File: src/rtl/set_job_host_if.sv
// Job/result stream bundle for set_job_host. slave = host side, master = upstream/downstream side.
// Handshake: a beat moves on a rising clk edge where valid=1 and ready=1; valid never waits on ready.
interface set_job_host_if #(
  parameter int JOB_W = 26,
  parameter int RES_W = 8
);
  logic             job_valid_i;
  logic             job_ready_o;
  logic [JOB_W-1:0] job_data_i;
  logic             res_valid_o;
  logic             res_ready_i;
  logic [RES_W:0]   res_data_o;

  modport slave (
    input  job_valid_i,
    input  job_data_i,
    input  res_ready_i,
    output job_ready_o,
    output res_valid_o,
    output res_data_o
  );

  modport master (
    output job_valid_i,
    output job_data_i,
    output res_ready_i,
    input  job_ready_o,
    input  res_valid_o,
    input  res_data_o
  );
endinterface

File: src/rtl/set_job_host.sv
// Initiator for the SET engine start/busy/valid protocol: job FIFO -> one job in flight -> result FIFO.
// Optional watchdog enabled by defining SET_HOST_TIMEOUT_EN.
module set_job_host #(
  parameter int JOB_W       = 26,
  parameter int RES_W       = 8,
  parameter int DEPTH       = 4,
  parameter int TIMEOUT_CYC = 64
) (
  input  logic             clk_i,
  input  logic             rst_ni,
  set_job_host_if.slave    bus,
  output logic             en_o,
  output logic [15:0]      central_o,
  output logic [7:0]       radius_o,
  output logic [1:0]       mode_o,
  input  logic             busy_i,
  input  logic             valid_i,
  input  logic [RES_W-1:0] candidate_i,
  output logic [15:0]      jobs_done_o,
  output logic [2:0]       state_o
);
  localparam int          AW       = $clog2(DEPTH);
  localparam logic [AW:0] FULL_CNT = DEPTH[AW:0];

  localparam logic [2:0] IDLE      = 3'd0;
  localparam logic [2:0] ISSUE     = 3'd1;
  localparam logic [2:0] WAIT_BUSY = 3'd2;
  localparam logic [2:0] WAIT_RES  = 3'd3;
  localparam logic [2:0] WAIT_IDLE = 3'd4;

  if (DEPTH < 2 || (DEPTH & (DEPTH - 1)) != 0) begin : g_bad_depth
    $error("set_job_host: DEPTH must be a power of 2 and >= 2");
  end
  if (TIMEOUT_CYC < 2) begin : g_bad_timeout
    $error("set_job_host: TIMEOUT_CYC must be >= 2");
  end

  logic [2:0] state_q, state_d;
  logic       load_desc;
  logic       res_push;
  logic [RES_W:0] res_word;
  logic       tmo_hit;

  // ---------------- job FIFO ----------------
  logic [JOB_W-1:0] job_mem [DEPTH];
  logic [AW-1:0]    job_wr, job_rd;
  logic [AW:0]      job_cnt;
  logic             job_push, job_pop;
  logic [JOB_W-1:0] job_head;

  assign bus.job_ready_o = (job_cnt != FULL_CNT);
  assign job_push        = bus.job_valid_i & bus.job_ready_o;
  assign job_pop         = (state_q == ISSUE);
  assign job_head        = job_mem[job_rd];

  always_ff @(posedge clk_i) begin
    if (job_push) job_mem[job_wr] <= bus.job_data_i;
  end

  always_ff @(posedge clk_i) begin
    if (!rst_ni) begin
      job_wr  <= '0;
      job_rd  <= '0;
      job_cnt <= '0;
    end else begin
      if (job_push) job_wr <= job_wr + 1'b1;
      if (job_pop)  job_rd <= job_rd + 1'b1;
      case ({job_push, job_pop})
        2'b10:   job_cnt <= job_cnt + 1'b1;
        2'b01:   job_cnt <= job_cnt - 1'b1;
        default: job_cnt <= job_cnt;
      endcase
    end
  end

  // ---------------- result FIFO (first-word-fall-through) ----------------
  logic [RES_W:0] res_mem [DEPTH];
  logic [AW-1:0]  res_wr, res_rd;
  logic [AW:0]    res_cnt;
  logic           res_pop;

  assign bus.res_valid_o = (res_cnt != '0);
  assign bus.res_data_o  = res_mem[res_rd];
  assign res_pop         = bus.res_valid_o & bus.res_ready_i;

  always_ff @(posedge clk_i) begin
    if (res_push) res_mem[res_wr] <= res_word;
  end

  always_ff @(posedge clk_i) begin
    if (!rst_ni) begin
      res_wr  <= '0;
      res_rd  <= '0;
      res_cnt <= '0;
    end else begin
      if (res_push) res_wr <= res_wr + 1'b1;
      if (res_pop)  res_rd <= res_rd + 1'b1;
      case ({res_push, res_pop})
        2'b10:   res_cnt <= res_cnt + 1'b1;
        2'b01:   res_cnt <= res_cnt - 1'b1;
        default: res_cnt <= res_cnt;
      endcase
    end
  end

  // ---------------- watchdog ----------------
`ifdef SET_HOST_TIMEOUT_EN
  localparam int TW = $clog2(TIMEOUT_CYC);
  logic [TW-1:0] tmo_cnt;

  always_ff @(posedge clk_i) begin
    if (!rst_ni)                                         tmo_cnt <= '0;
    else if (state_q == ISSUE)                           tmo_cnt <= '0;
    else if (state_q == WAIT_BUSY || state_q == WAIT_RES) tmo_cnt <= tmo_cnt + 1'b1;
  end

  // Fires on the TIMEOUT_CYC-th cycle spent waiting on the engine.
  assign tmo_hit = (state_q == WAIT_BUSY || state_q == WAIT_RES) &&
                   (tmo_cnt == TW'(TIMEOUT_CYC - 1));
`else
  assign tmo_hit = 1'b0;
`endif

  // ---------------- control FSM ----------------
  always_comb begin
    state_d   = state_q;
    load_desc = 1'b0;
    res_push  = 1'b0;
    res_word  = {1'b0, candidate_i};
    case (state_q)
      IDLE: begin
        // Launch only when a result slot is free, so the in-flight job can always retire.
        if (job_cnt != '0 && !busy_i && res_cnt != FULL_CNT) begin
          state_d   = ISSUE;
          load_desc = 1'b1;
        end
      end
      ISSUE: state_d = WAIT_BUSY;
      WAIT_BUSY: begin
        if (tmo_hit) begin
          res_push = 1'b1;
          res_word = {1'b1, {RES_W{1'b0}}};
          state_d  = WAIT_IDLE;
        end else if (busy_i) begin
          state_d = WAIT_RES;
        end
      end
      WAIT_RES: begin
        if (valid_i) begin
          res_push = 1'b1;
          state_d  = WAIT_IDLE;
        end else if (tmo_hit) begin
          res_push = 1'b1;
          res_word = {1'b1, {RES_W{1'b0}}};
          state_d  = WAIT_IDLE;
        end
      end
      WAIT_IDLE: if (!busy_i) state_d = IDLE;
      default: state_d = IDLE;
    endcase
  end

  always_ff @(posedge clk_i) begin
    if (!rst_ni) begin
      state_q     <= IDLE;
      central_o   <= '0;
      radius_o    <= '0;
      mode_o      <= '0;
      jobs_done_o <= '0;
    end else begin
      state_q <= state_d;
      // Descriptor is loaded on entry to ISSUE so it is already valid while en_o is high.
      if (load_desc) {mode_o, radius_o, central_o} <= job_head[25:0];
      if (res_push) jobs_done_o <= jobs_done_o + 16'd1;
    end
  end

  assign en_o    = (state_q == ISSUE);
  assign state_o = state_q;
endmodule
File: src/flat_wrapper.sv
// flat-port wrapper written by rule: the top's interface ports become plain ports
module set_job_host_flat 
#(
  parameter int JOB_W       = 26,
  parameter int RES_W       = 8,
  parameter int DEPTH       = 4,
  parameter int TIMEOUT_CYC = 64
)
  (clk_i, rst_ni, en_o, central_o, radius_o, mode_o, busy_i, valid_i, candidate_i, jobs_done_o, state_o, bus_job_valid_i, bus_job_data_i, bus_res_ready_i, bus_job_ready_o, bus_res_valid_o, bus_res_data_o);
  set_job_host_if #(.JOB_W(JOB_W), .RES_W(RES_W)) bus_i ();
  input  logic clk_i;
  input  logic rst_ni;
  output logic en_o;
  output logic [15:0] central_o;
  output logic [7:0] radius_o;
  output logic [1:0] mode_o;
  input  logic busy_i;
  input  logic valid_i;
  input  logic [RES_W-1:0] candidate_i;
  output logic [15:0] jobs_done_o;
  output logic [2:0] state_o;
  input wire logic [$bits(bus_i.job_valid_i)-1:0] bus_job_valid_i;
  input wire logic [$bits(bus_i.job_data_i)-1:0] bus_job_data_i;
  input wire logic [$bits(bus_i.res_ready_i)-1:0] bus_res_ready_i;
  output wire logic [$bits(bus_i.job_ready_o)-1:0] bus_job_ready_o;
  output wire logic [$bits(bus_i.res_valid_o)-1:0] bus_res_valid_o;
  output wire logic [$bits(bus_i.res_data_o)-1:0] bus_res_data_o;
  assign bus_i.job_valid_i = bus_job_valid_i;
  assign bus_i.job_data_i = bus_job_data_i;
  assign bus_i.res_ready_i = bus_res_ready_i;
  assign bus_job_ready_o = bus_i.job_ready_o;
  assign bus_res_valid_o = bus_i.res_valid_o;
  assign bus_res_data_o = bus_i.res_data_o;
  set_job_host #(.JOB_W(JOB_W), .RES_W(RES_W), .DEPTH(DEPTH), .TIMEOUT_CYC(TIMEOUT_CYC)) u_core (.clk_i(clk_i), .rst_ni(rst_ni), .bus(bus_i), .en_o(en_o), .central_o(central_o), .radius_o(radius_o), .mode_o(mode_o), .busy_i(busy_i), .valid_i(valid_i), .candidate_i(candidate_i), .jobs_done_o(jobs_done_o), .state_o(state_o));
endmodule
File: config.mk
export PLATFORM = asap7
export DESIGN_NAME = set_job_host_flat
export DESIGN_NICKNAME = d
export VERILOG_FILES = /design/src/rtl/set_job_host_if.sv /design/src/rtl/set_job_host.sv /design/src/flat_wrapper.sv
export SDC_FILE = /design/constraint.sdc
export NUM_CORES = 1
export LEC_CHECK = 0
export BUFFER_PORTS_ARGS = -buffer_cell BUFx2_ASAP7_75t_R
export CAP_MARGIN = 20
export CORE_AREA = 1.2 1.2 16.9 17.1
export CORNER = WC
export CTS_CLUSTER_DIAMETER = 8
export DETAILED_ROUTE_END_ITERATION = 6
export DIE_AREA = 0 0 18.1 18.3
export PLACE_DENSITY = 0.76
export SKIP_CTS_REPAIR_TIMING = 1
export SLEW_MARGIN = 5
export SYNTH_ARGS = -nofsm -noshare
export SYNTH_HDL_FRONTEND = slang
export SYNTH_SLANG_ARGS = --single-unit
File: constraint.sdc
# times in ps, capacitances in fF
create_clock -name clk_i -period 980 [get_ports clk_i]
set_clock_uncertainty 10 [all_clocks]
set_input_delay 0 -clock clk_i [delete_from_list [all_inputs] [get_ports clk_i]]
set_output_delay 0 -clock clk_i [all_outputs]
set_load 2 [all_outputs]
==> results of run 1 <==
## power by group
| part | total, W | internal [W] | switching (W) |
|---|---|---|---|
| Combinational | 0.000250 | 0.000135 | 0.000113 |
| Clock | 0.000158 | 0.0000837 | 0.0000737 |
| Sequential | 0.000330 | 0.000292 | 0.0000379 |
## kinds of logic after synthesis
group                     synth area share
AOI/OAI and AO/OA                    0.222
buffers and inverters                0.100
and+or+nand+nor                      0.241
DFF                                  0.430
xor gates and xnor gates           0.00720
other                             0.000327
## layer usage
metal	vias up	routed length, um	part of all wire
M7	-	0	0
M6	0	0	0
M5	0	51	0.020
M4	69	212	0.082
M3	524	1290	0.50
M2	5351	1040	0.40
M1	4080	-	-
## final cells by class
class | count | area [um^2]
flip-flops and latches | 197 | 57.5
clock inverters | 10 | 2.32
fillers | 1272 | 85.2
multi-input cells | 649 | 62.8
well taps | 116 | 3.38
inverters | 156 | 6.85
tie cells | 1 | 0.0437
clock buffers | 22 | 4.64
repair buffers | 296 | 21.6
## worst min path at each step
| stage | start | end | slack [ps] | depth (start not counted) |
|---|---|---|---|---|
| 6_report | bus_job_data_i[11] | u_core.job_mem[3][11] | 4 | 6 |
| 5_1_grt | bus_job_data_i[11] | u_core.job_mem[3][11] | 0.8 | 6 |
| 4_1_cts | bus_job_data_i[25] | u_core.job_mem[0][25] | -104 | 2 |
| 3_5_place_dp | bus_job_data_i[25] | u_core.job_mem[0][25] | 35 | 2 |
| 3_3_place_gp | bus_job_data_i[25] | u_core.job_mem[0][25] | 35 | 2 |
| 2_1_floorplan | bus_job_data_i[0] | u_core.job_mem[0][0] | 3 | 1 |
## synth_stat cells (3+ instances only)
master                number  area [um^2]
AOI21x1_ASAP7_75t_R       28         3.27
BUFx2_ASAP7_75t_R         69         5.03
OA211x2_ASAP7_75t_R       68         7.93
AND2x2_ASAP7_75t_R        19         1.66
BUFx3_ASAP7_75t_R         10        0.875
INVx1_ASAP7_75t_R        155         6.78
OR5x1_ASAP7_75t_R          3        0.350
OA21x2_ASAP7_75t_R        43         4.39
AO31x2_ASAP7_75t_R         3        0.700
OAI21x1_ASAP7_75t_R        4        0.467
AO21x1_ASAP7_75t_R       134         11.7
NOR2x1_ASAP7_75t_R        16         1.40
OR4x1_ASAP7_75t_R          3        0.306
AND4x1_ASAP7_75t_R         4        0.408
OR2x2_ASAP7_75t_R          5        0.437
AND5x1_ASAP7_75t_R         7        0.816
OR3x1_ASAP7_75t_R         38         3.32
OR4x2_ASAP7_75t_R          8        0.933
DFFHQNx1_ASAP7_75t_R     197         57.4
XNOR2x2_ASAP7_75t_R        5        0.802
NAND2x1_ASAP7_75t_R      129         11.3
AND3x1_ASAP7_75t_R       118         10.3
## critical path, cell delays in order, from the launching register on
cell and delay, ps:
DFFHQNx1_ASAP7_75t_R 109, NAND2x1_ASAP7_75t_R 39, OA211x2_ASAP7_75t_R 93, BUFx3_ASAP7_75t_R 119, AND2x2_ASAP7_75t_R 125, AO21x1_ASAP7_75t_R 53
BUFx2_ASAP7_75t_R 28
## flip-flops by register name (all words and copies together) (netlist names), named ones only
register            cells
u_core.job_rd           2
u_core.res_wr           2
u_core.job_wr           2
u_core.res_rd           2
u_core.res_cnt          3
u_core.res_mem         32
u_core.jobs_done_o     16
u_core.radius_o         8
u_core.central_o       16
u_core.job_mem        104
u_core.state_o          3
u_core.mode_o           2
u_core.job_cnt          3
## metrics by stage
step	setup WS (ps)	hold slack, ps	cell area [um^2]	utilization	power, W
global route	349	0.815	159	0.651	0.000763
global placement	408	35.3	138	0.567	0.000566
finish	376	3.85	159	0.651	0.000737
CTS	399	-104	145	0.595	0.000721
floorplan	583	2.73	134	-	0.000530
detailed placement	401	35.3	138	0.567	0.000568
==> flow_metrics.env, run 1 <==
export IMPL_die_outline_width_um=18.1
export IMPL_syn_area_um2=134
export IMPL_routed_wirelength_um=2590
export IMPL_worst_setup_path_start_kind="register"
export IMPL_yosysSeqAreaShare=0.430
export IMPL_r2r_end="u_core.job_mem[0][23]"
export IMPL_arrival_time_of_data_at_the_critical_path_endpoint_ps=699
export IMPL_grt_overflow=0
export IMPL_synthesis_instances=1086
export IMPL_crit_end="u_core.job_mem[0][23]"
export IMPL_clock_tree_root_cell="BUFx4_ASAP7_75t_R"
export IMPL_clockBufferDepth=2
export IMPL_worst_r2r_setup_slack_ps=376
export IMPL_detail_route_drc_violations=0
export IMPL_drtAntennaViolNets=0
export IMPL_detailroute_via_count=10000
export IMPL_grtUsagem4=0.0220
export IMPL_timing_hold_violations_final=0
export IMPL_area_growth_syn_to_layout_pct=19.1
export IMPL_run_status="finished, final reports clean"
export IMPL_p_leak_nw=2010
export IMPL_syn_area_per_cell_um2=0.123
export IMPL_detailedRoute_firstIterationViolations=200
export IMPL_yosysWarningCount=1
export IMPL_io_pin_count=97
export IMPL_die_area_um2=331
export IMPL_dp_cells=1226
export IMPL_finalSetupViolCount=0
export IMPL_grt_busiest_layer="M2"
export IMPL_groute_usage_overall=0.0893
export IMPL_cts_htree_levels=4
export IMPL_synth_ff_type="DFFHQNx1_ASAP7_75t_R"
export IMPL_numCtsBuffers=17
export IMPL_max_cap_viol_count=0
export IMPL_gr_usage_m3=0.175
export IMPL_post_route_min_period_ps=604
export IMPL_startpoint="u_core.job_cnt[0]"
export IMPL_grt_util_m2=0.218
export IMPL_dp_hpwl_um=1590
export IMPL_fp_row_count=58
export IMPL_fmax_ghz=1.66
export IMPL_timing_hold_worst_class="input pin to register"
export IMPL_dieHeight_um=18.3
export IMPL_grt_start_max_net_pins=74
export IMPL_drtPass1Iterations=4
export IMPL_ys_seq_elements=197
export IMPL_worstSetupPathType="register to register"
export IMPL_numClockSinks=197
export IMPL_layout_cells_non_filler=1447
export IMPL_synthesized_net_count=1126
export IMPL_layout_common_cells="295 x BUFx2_ASAP7_75t_R, 194 x DFFHQNx1_ASAP7_75t_R, 154 x INVx1_ASAP7_75t_R, 134 x AO21x1_ASAP7_75t_R, 129 x NAND2x1_ASAP7_75t_R"
export IMPL_power_density_nw_per_um2=4630
export IMPL_io_buffer_count=95
export IMPL_first_global_vias=8468
export IMPL_initial_core_util=0.547
export IMPL_clkSlewWorstSetupHoldPaths_ps=27
export IMPL_worst_r2r_cell_count=6
export IMPL_slew_headroom=0.129
export IMPL_rsz0062_at_grt="false"
export IMPL_final_nets=1358
export IMPL_gp_routability_congestion=0.544
export IMPL_detail_route_vias_per_cell=6.93
export IMPL_yosys_cell_types_count=37
export IMPL_setup_total_negative_slack_ps=0
export IMPL_crit_reg_reg_startpoint="u_core.job_cnt[0]"
export IMPL_coreArea_um2=244
export IMPL_end_kind="register"
export IMPL_tritoncts="done"
export IMPL_final_min_period_over_clock_period=0.616
export IMPL_final_layout_size_suffix_gt1_frac=0.367
export IMPL_ir_worst_vdd_mv=1.97
export IMPL_num_antenna_cells=0
export IMPL_clock_latency_ps=128
export IMPL_routed_length_per_instance_um=1.79
export IMPL_cp_required_ps=1075
export IMPL_critical_path_peak_fanout=39
export IMPL_tightest_slew_ps=279
export IMPL_synth_async_sr_flop_share=0
export IMPL_final_common_cell="BUFx2_ASAP7_75t_R"
export IMPL_wire_length_of_the_first_global_routing_pass_um=3980
export IMPL_slew_viol_final=0
(Power assumes the default switching activity.)
==> run 2, diff against run 1 <==
--- a/config.mk
+++ b/config.mk
@@ -7,12 +7,12 @@
 export LEC_CHECK = 0
 export BUFFER_PORTS_ARGS = -buffer_cell BUFx2_ASAP7_75t_R
 export CAP_MARGIN = 20
-export CORE_AREA = 1.2 1.2 16.9 17.1
+export CORE_AREA = 1.2 1.2 17.1 17.3
 export CORNER = WC
 export CTS_CLUSTER_DIAMETER = 8
 export DETAILED_ROUTE_END_ITERATION = 6
-export DIE_AREA = 0 0 18.1 18.3
-export PLACE_DENSITY = 0.76
+export DIE_AREA = 0 0 18.3 18.5
+export PLACE_DENSITY = 0.77
 export SKIP_CTS_REPAIR_TIMING = 1
 export SLEW_MARGIN = 5
 export SYNTH_ARGS = -nofsm -noshare
==> constraint.sdc (replaced) <==
# times in ps, capacitances in fF
create_clock -name clk_i -period 540 [get_ports clk_i]
set_clock_uncertainty 10 [all_clocks]
set_input_delay 0 -clock clk_i [delete_from_list [all_inputs] [get_ports clk_i]]
set_output_delay 0 -clock clk_i [all_outputs]
set_load 2 [all_outputs]
==> run 2 against run 1 <==
Compared with the run above:
- sequential share of layout area fell by 0.27 points
- power rose by 83%
- clock power rose by 87%
- worst hold slack improved by 2.6 ps
- combinational power rose by 82%
- non-clock buffer count rose by 13
- largest power group unchanged
==> flow_metrics.env, run 2 (synthesis gave the netlist of run 1 again) <==
export IMPL_run_status="finished, final reports clean"
export IMPL_slew_headroom=0.313
export IMPL_layout_common_cells="303 x BUFx2_ASAP7_75t_R, 194 x DFFHQNx1_ASAP7_75t_R, 154 x INVx1_ASAP7_75t_R, 134 x AO21x1_ASAP7_75t_R, 129 x NAND2x1_ASAP7_75t_R"
export IMPL_io_pin_count=97
export IMPL_cp_required_ps=530
export IMPL_detail_route_drc_violations=0
export IMPL_die_area_um2=339
export IMPL_fp_row_count=59
export IMPL_rsz0062_at_grt="false"
export IMPL_coreArea_um2=252
export IMPL_clock_latency_ps=128
export IMPL_final_layout_size_suffix_gt1_frac=0.374
export IMPL_largest_register_ff_count=104
export IMPL_routed_wirelength_um=2590
export IMPL_gp_routability_congestion=0.526
export IMPL_timing_hold_violations_final=0
export IMPL_fmax_ghz=2.05
export IMPL_timing_hold_worst_class="input pin to register"
export IMPL_area_growth_syn_to_layout_pct=19.9
export IMPL_post_route_min_period_ps=487
export IMPL_critical_path_peak_fanout=32
export IMPL_numCtsBuffers=17
export IMPL_tightest_slew_ps=220
export IMPL_drtAntennaViolNets=0
export IMPL_dieHeight_um=18.5
export IMPL_num_antenna_cells=0
export IMPL_die_outline_width_um=18.3
export IMPL_initial_core_util=0.530
export IMPL_clkSlewWorstSetupHoldPaths_ps=29
export IMPL_ir_worst_vdd_mv=5.43
export IMPL_final_nets=1371
export IMPL_logic_gate_share_of_total_power=0.339
export IMPL_groute_usage_overall=0.0861
export IMPL_max_cap_viol_count=0
export IMPL_tritoncts="done"
export IMPL_wire_length_of_the_first_global_routing_pass_um=3920
export IMPL_power_density_nw_per_um2=8390
export IMPL_worstSetupPathType="register to output port"
export IMPL_fraction_of_power_consumed_by_the_clock_network=0.219
export IMPL_routed_length_per_instance_um=1.77
export IMPL_numClockSinks=197
export IMPL_final_common_cell="BUFx2_ASAP7_75t_R"
export IMPL_io_buffer_count=95
export IMPL_clockBufferDepth=2
export IMPL_internal_power_w=0.000936
export IMPL_first_global_vias=8140
export IMPL_grt_overflow=0
export IMPL_worst_setup_path_start_kind="register"
export IMPL_drtPass1Iterations=5
export IMPL_timing_hold_ws_ps=6.48
export IMPL_slew_viol_final=0
export IMPL_detail_route_vias_per_cell=6.85
export IMPL_finalSetupViolCount=0
export IMPL_final_min_period_over_clock_period=0.902
export IMPL_detailroute_via_count=10000
export IMPL_dp_hpwl_um=1610
export IMPL_largest_register="u_core.job_mem"
export IMPL_setup_total_negative_slack_ps=0
export IMPL_end_kind="output port"
export IMPL_power_frac_seq=0.442
export IMPL_p_leak_nw=2040
export IMPL_clock_tree_root_cell="BUFx4_ASAP7_75t_R"
export IMPL_power_net_switching_w=0.000408
export IMPL_grt_start_max_net_pins=70
export IMPL_layout_top_registers="u_core.job_mem x104, u_core.res_mem x32"
export IMPL_netSwitchingFraction=0.303
export IMPL_arrival_time_of_data_at_the_critical_path_endpoint_ps=477
export IMPL_detailedRoute_firstIterationViolations=216
export IMPL_cts_htree_levels=4
==> run 2: cell count changes in the layout (fill, tap and decap cells not counted), sizes merged <==
cell     before  now
INV         160  161
BUF         318  331
CKINVDC       6    5
==> run 2: worst paths after layout <==
path                                             from                     to  slack, ps  cells after the start
worst max-delay path                         register      bus_res_data_o[0]         53                      4
worst max register to register      u_core.job_cnt[0]  u_core.job_mem[0][11]         69                      5
worst min-delay path                   candidate_i[5]   u_core.res_mem[0][5]          6                      6
worst min register to register  u_core.job_mem[3][23]  u_core.job_mem[3][23]         86                      2
==> run 2: worst max-delay path: stages, from the launching register on <==
cell	delay, ps
DFFHQNx2_ASAP7_75t_R	179
NAND2x1_ASAP7_75t_R	27
OA211x2_ASAP7_75t_R	62
AO21x1_ASAP7_75t_R	37
BUFx2_ASAP7_75t_R	35
==> run 2: area by class of cell <==
| class | count | area [um^2] |
|---|---|---|
| Tap cell | 118 | 3.44 |
| Multi-Input combinational cell | 649 | 62.8 |
| Tie cell | 1 | 0.0437 |
| Clock buffer | 22 | 4.91 |
| Timing Repair Buffer | 309 | 22.7 |
| Clock inverter | 10 | 2.11 |
| Sequential cell | 197 | 57.5 |
| Inverter | 156 | 6.87 |
| Fill cell | 1294 | 91.7 |
==> run 2: power by group through the flow <==
stage / clock network, W / logic, W / registers [W]
2_1_floorplan: 0 / 0.000365 / 0.000595
3_3_place_gp: 0 / 0.000420 / 0.000607
3_5_place_dp: 0 / 0.000423 / 0.000609
4_1_cts: 0.000296 / 0.000426 / 0.000596
5_1_grt: 0.000308 / 0.000483 / 0.000602
6_report: 0.000295 / 0.000456 / 0.000595
==> run 2: metal layers <==
layer / track usage / up-vias / share of wire / routed length (um)
M2: 0.215 / 5302 / 0.41 / 1050
M3: 0.163 / 542 / 0.48 / 1250
M1: - / 4106 / - / -
M4: 0.0234 / 60 / 0.093 / 241
M6: 0 / 0 / 0 / 0
M5: 0.0199 / 0 / 0.019 / 50
M7: 0 / - / 0 / 0
==> run 2: stage by stage <==
step / total power, W / std cells / instance area (um^2) / utilization / setup WS (ps)
5_1_grt: 0.00139 / 1462 / 160 / 0.636 / 31.9
6_report: 0.00135 / 1462 / 160 / 0.636 / 52.7
3_3_place_gp: 0.00103 / 1240 / 139 / 0.553 / 96.8
2_1_floorplan: 0.000960 / 1086 / 134 / - / 143
4_1_cts: 0.00132 / 1272 / 147 / 0.581 / 52.9
3_5_place_dp: 0.00103 / 1240 / 139 / 0.553 / 96.1
==> run 3, diff against run 2 <==
--- a/config.mk
+++ b/config.mk
@@ -5,14 +5,15 @@
 export SDC_FILE = /design/constraint.sdc
 export NUM_CORES = 1
 export LEC_CHECK = 0
+export ABC_AREA = 1
 export BUFFER_PORTS_ARGS = -buffer_cell BUFx2_ASAP7_75t_R
 export CAP_MARGIN = 20
-export CORE_AREA = 1.2 1.2 17.1 17.3
+export CORE_AREA = 1.2 1.2 17 17.2
 export CORNER = WC
 export CTS_CLUSTER_DIAMETER = 8
 export DETAILED_ROUTE_END_ITERATION = 6
-export DIE_AREA = 0 0 18.3 18.5
-export PLACE_DENSITY = 0.77
+export DIE_AREA = 0 0 18.2 18.4
+export PLACE_DENSITY = 0.78
 export SKIP_CTS_REPAIR_TIMING = 1
 export SLEW_MARGIN = 5
 export SYNTH_ARGS = -nofsm -noshare
==> run 3 against run 2 <==
Compared with the run above:
- flip-flop and latch count stayed put
- via count down 7.7%
- routed wire length fell by 6.8%
- critical path type is now register to register
- largest cell class unchanged
==> flow_metrics.env, run 3 <==
export IMPL_routed_wirelength_um=2410
export IMPL_grt_util_m2=0.199
export IMPL_p_leak_nw=1860
export IMPL_slew_headroom=0.289
export IMPL_fin_area_um2=158
export IMPL_detailedRoute_firstIterationViolations=146
export IMPL_fp_row_count=58
export IMPL_rsz0062_at_grt="false"
export IMPL_synth_async_sr_flop_share=0
export IMPL_worstHoldPathCells=5
export IMPL_cts_htree_levels=4
export IMPL_dpl_worst_slack_ps=61.4
export IMPL_gp_routability_congestion=0.541
export IMPL_numCtsBuffers=17
export IMPL_die_area_um2=335
export IMPL_detailed_place_area_um2=139
export IMPL_ys_top_cells_by_area="DFFHQNx1_ASAP7_75t_R 43%, AO21x1_ASAP7_75t_R 12%, NAND2x1_ASAP7_75t_R 12%"
export IMPL_largest_register="u_core.job_mem"
export IMPL_drtAntennaViolNets=0
export IMPL_synth_comb_area_leader="compound AO/OA/AOI/OAI gates"
export IMPL_critical_path_cell_count=8
export IMPL_detailroute_wirelength_m4_um=190
export IMPL_final_setup_worst_slack_ps=40.4
export IMPL_synth_adder_area_share=0
export IMPL_share_of_synthesized_cell_area_in_and_or_nand_and_nor_gates=0.222
export IMPL_coreArea_um2=246
export IMPL_io_pin_count=97
export IMPL_tightest_slew_ps=228
export IMPL_num_antenna_cells=0
export IMPL_crit_reg_reg_startpoint="u_core.state_o[1]"
export IMPL_final_layout_size_suffix_gt1_frac=0.344
export IMPL_clockBufferDepth=2
export IMPL_min_delay_start="rst_ni"
export IMPL_gr_usage_m3=0.159
export IMPL_area_growth_syn_to_layout_pct=19.2
export IMPL_cp_required_ps=635
export IMPL_yosysSeqAreaShare=0.432
export IMPL_detail_route_drc_violations=0
export IMPL_layout_top_registers="u_core.job_mem x104, u_core.res_mem x32"
export IMPL_slew_viol_final=0
export IMPL_setup_total_negative_slack_ps=0
export IMPL_numClockSinks=197
export IMPL_first_global_vias=7840
export IMPL_grt_overflow=0
export IMPL_post_route_min_period_ps=500
export IMPL_timing_hold_ws_ps=4.95
export IMPL_netlist_top_cell_by_area="DFFHQNx1_ASAP7_75t_R"
export IMPL_detailed_routing_wirelength_on_m2_um=998
export IMPL_worstSetupPathType="register to register"
export IMPL_arrival_time_of_data_at_the_critical_path_endpoint_ps=594
export IMPL_clock_latency_ps=128
export IMPL_syn_area_um2=133
export IMPL_dieHeight_um=18.4
export IMPL_synthesis_instances=1014
export IMPL_cpMaxStageDelayCell="DFFHQNx1_ASAP7_75t_R"
export IMPL_syn_area_per_cell_um2=0.131
export IMPL_dp_hpwl_um=1590
export IMPL_yosys_cell_types_count=31
export IMPL_yosysWarningCount=1
export IMPL_ir_worst_vdd_mv=3.24
export IMPL_xor_xnor_fraction_of_synth_area=0.00241
export IMPL_end_kind="register"
export IMPL_synth_ff_type="DFFHQNx1_ASAP7_75t_R"
export IMPL_wire_length_of_the_first_global_routing_pass_um=3670
export IMPL_power_density_nw_per_um2=9560
export IMPL_grt_start_max_net_pins=55
export IMPL_final_nets=1307
export IMPL_groute_usage_overall=0.0820
export IMPL_cp_buffers_inverters=4
export IMPL_worst_r2r_cell_count=8
export IMPL_routed_wl_m3_um=1170
export IMPL_detail_route_vias_per_cell=6.62
export IMPL_detailroute_via_count=9240
export IMPL_synth_top_cells_by_count="197 x DFFHQNx1_ASAP7_75t_R, 181 x AO21x1_ASAP7_75t_R, 175 x NAND2x1_ASAP7_75t_R"
export IMPL_tritoncts="done"
export IMPL_synthesized_area_fraction_occupied_by_ao_oa_aoi_and_oai_cells=0.271
export IMPL_finalSetupViolCount=0
export IMPL_grt_busiest_layer="M2"
export IMPL_layout_common_cells="289 x BUFx2_ASAP7_75t_R, 196 x DFFHQNx1_ASAP7_75t_R, 180 x AO21x1_ASAP7_75t_R, 175 x NAND2x1_ASAP7_75t_R, 89 x NOR2x1_ASAP7_75t_R"
export IMPL_worstPathCellList="INVx2, NAND3x2, OR3x1, BUFx2, NOR2x1, BUFx2, AOI21x1, BUFx2"
export IMPL_critical_path_peak_fanout=16
export IMPL_final_min_period_over_clock_period=0.925
export IMPL_fmax_ghz=2.00
export IMPL_final_common_cell="BUFx2_ASAP7_75t_R"
export IMPL_routed_length_per_instance_um=1.73
export IMPL_timing_hold_worst_class="input pin to register"
export IMPL_clock_tree_root_cell="BUFx4_ASAP7_75t_R"
export IMPL_initial_core_util=0.540
export IMPL_yosys_cell_count_top_type="DFFHQNx1_ASAP7_75t_R"
export IMPL_worst_setup_path_start_kind="register"
export IMPL_max_cap_viol_count=0
export IMPL_cpMostUsedCell="BUFx2_ASAP7_75t_R"
export IMPL_io_buffer_count=95
export IMPL_ys_seq_elements=197
export IMPL_critical_path_max_stage_delay_ps=129
export IMPL_die_outline_width_um=18.2
export IMPL_run_status="finished, final reports clean"
export IMPL_timing_hold_violations_final=0
export IMPL_largest_register_ff_count=104
export IMPL_startpoint="u_core.state_o[1]"
export IMPL_synthesized_net_count=1054
export IMPL_drtPass1Iterations=3
export IMPL_grtUsagem4=0.0244
export IMPL_clkSlewWorstSetupHoldPaths_ps=28
export IMPL_critical_path_top_delay_family="buffers and inverters"
export IMPL_synth_top_area_share=0.432
==> run 3: changes by cell type after synthesis, moves of 38 or more <==
cell	delta
NAND2x1_ASAP7_75t_R	+46
INVx1_ASAP7_75t_R	-89
OA21x2_ASAP7_75t_R	+39
OAI21x1_ASAP7_75t_R	+39
AND3x1_ASAP7_75t_R	-96
AO21x1_ASAP7_75t_R	+47
OA211x2_ASAP7_75t_R	-68
BUFx2_ASAP7_75t_R	-38
NOR2x1_ASAP7_75t_R	+73
==> run 3: cell type report <==
class                      count  area [um^2]
fill                        1256         87.7
sequential                   197         57.5
multi-input combinational    684         65.8
clock buffer                  23         4.62
tie                            1       0.0437
timing repair buffer         296         22.1
tap                          116         3.38
clock inverter                 9         1.76
inverter                      70         3.21
==> run 3: worst min-delay path, stage by stage <==
cell                 delay [ps]
BUFx2_ASAP7_75t_R            23
BUFx2_ASAP7_75t_R            27
BUFx2_ASAP7_75t_R            73
OAI21x1_ASAP7_75t_R          24
AOI21x1_ASAP7_75t_R          14
==> run 3: logic make-up (layout without fill, tap and decap cells) <==
| kind of cell | count (synthesis) | after routing |
|---|---|---|
| compound gates | 362 | 362 |
| simple gates | 320 | 320 |
| flops | 197 | 197 |
| buf+inv | 132 | 398 |
| xor+xnor | 2 | 2 |
| other cells | 1 | 1 |
==> run 3: worst paths after layout <==
| check | slack (ps) | end |
|---|---|---|
| setup / recovery | 40 | u_core.res_mem[3][5] |
| hold / removal | 5 | u_core.jobs_done_o[12] |
| setup reg to reg | 40 | u_core.res_mem[3][5] |
| hold reg to reg | 65 | u_core.res_mem[3][4] |
==> run 3: report_power, final <==
part	internal [W]	switching, W	total [W]
clock network	0.000148	0.000128	0.000275
logic	0.000305	0.000292	0.000598
registers	0.000559	0.0000813	0.000641
total	0.00101	0.000501	0.00151
==> run 3: metal layers <==
metal  up-vias  share of wire
M3         399           0.49
M7           -              0
M2        4944           0.41
M1        3830              -
M6           0              0
M4          67          0.079
M5           0          0.022
==> run 3: through the flow <==
stage	instances	util	total power, W
global placement	1182	0.564	0.00122
CTS	1214	0.590	0.00149
detailed placement	1182	0.564	0.00122
floorplan	1014	-	0.00115
global route	1396	0.644	0.00157
finish	1396	0.644	0.00151
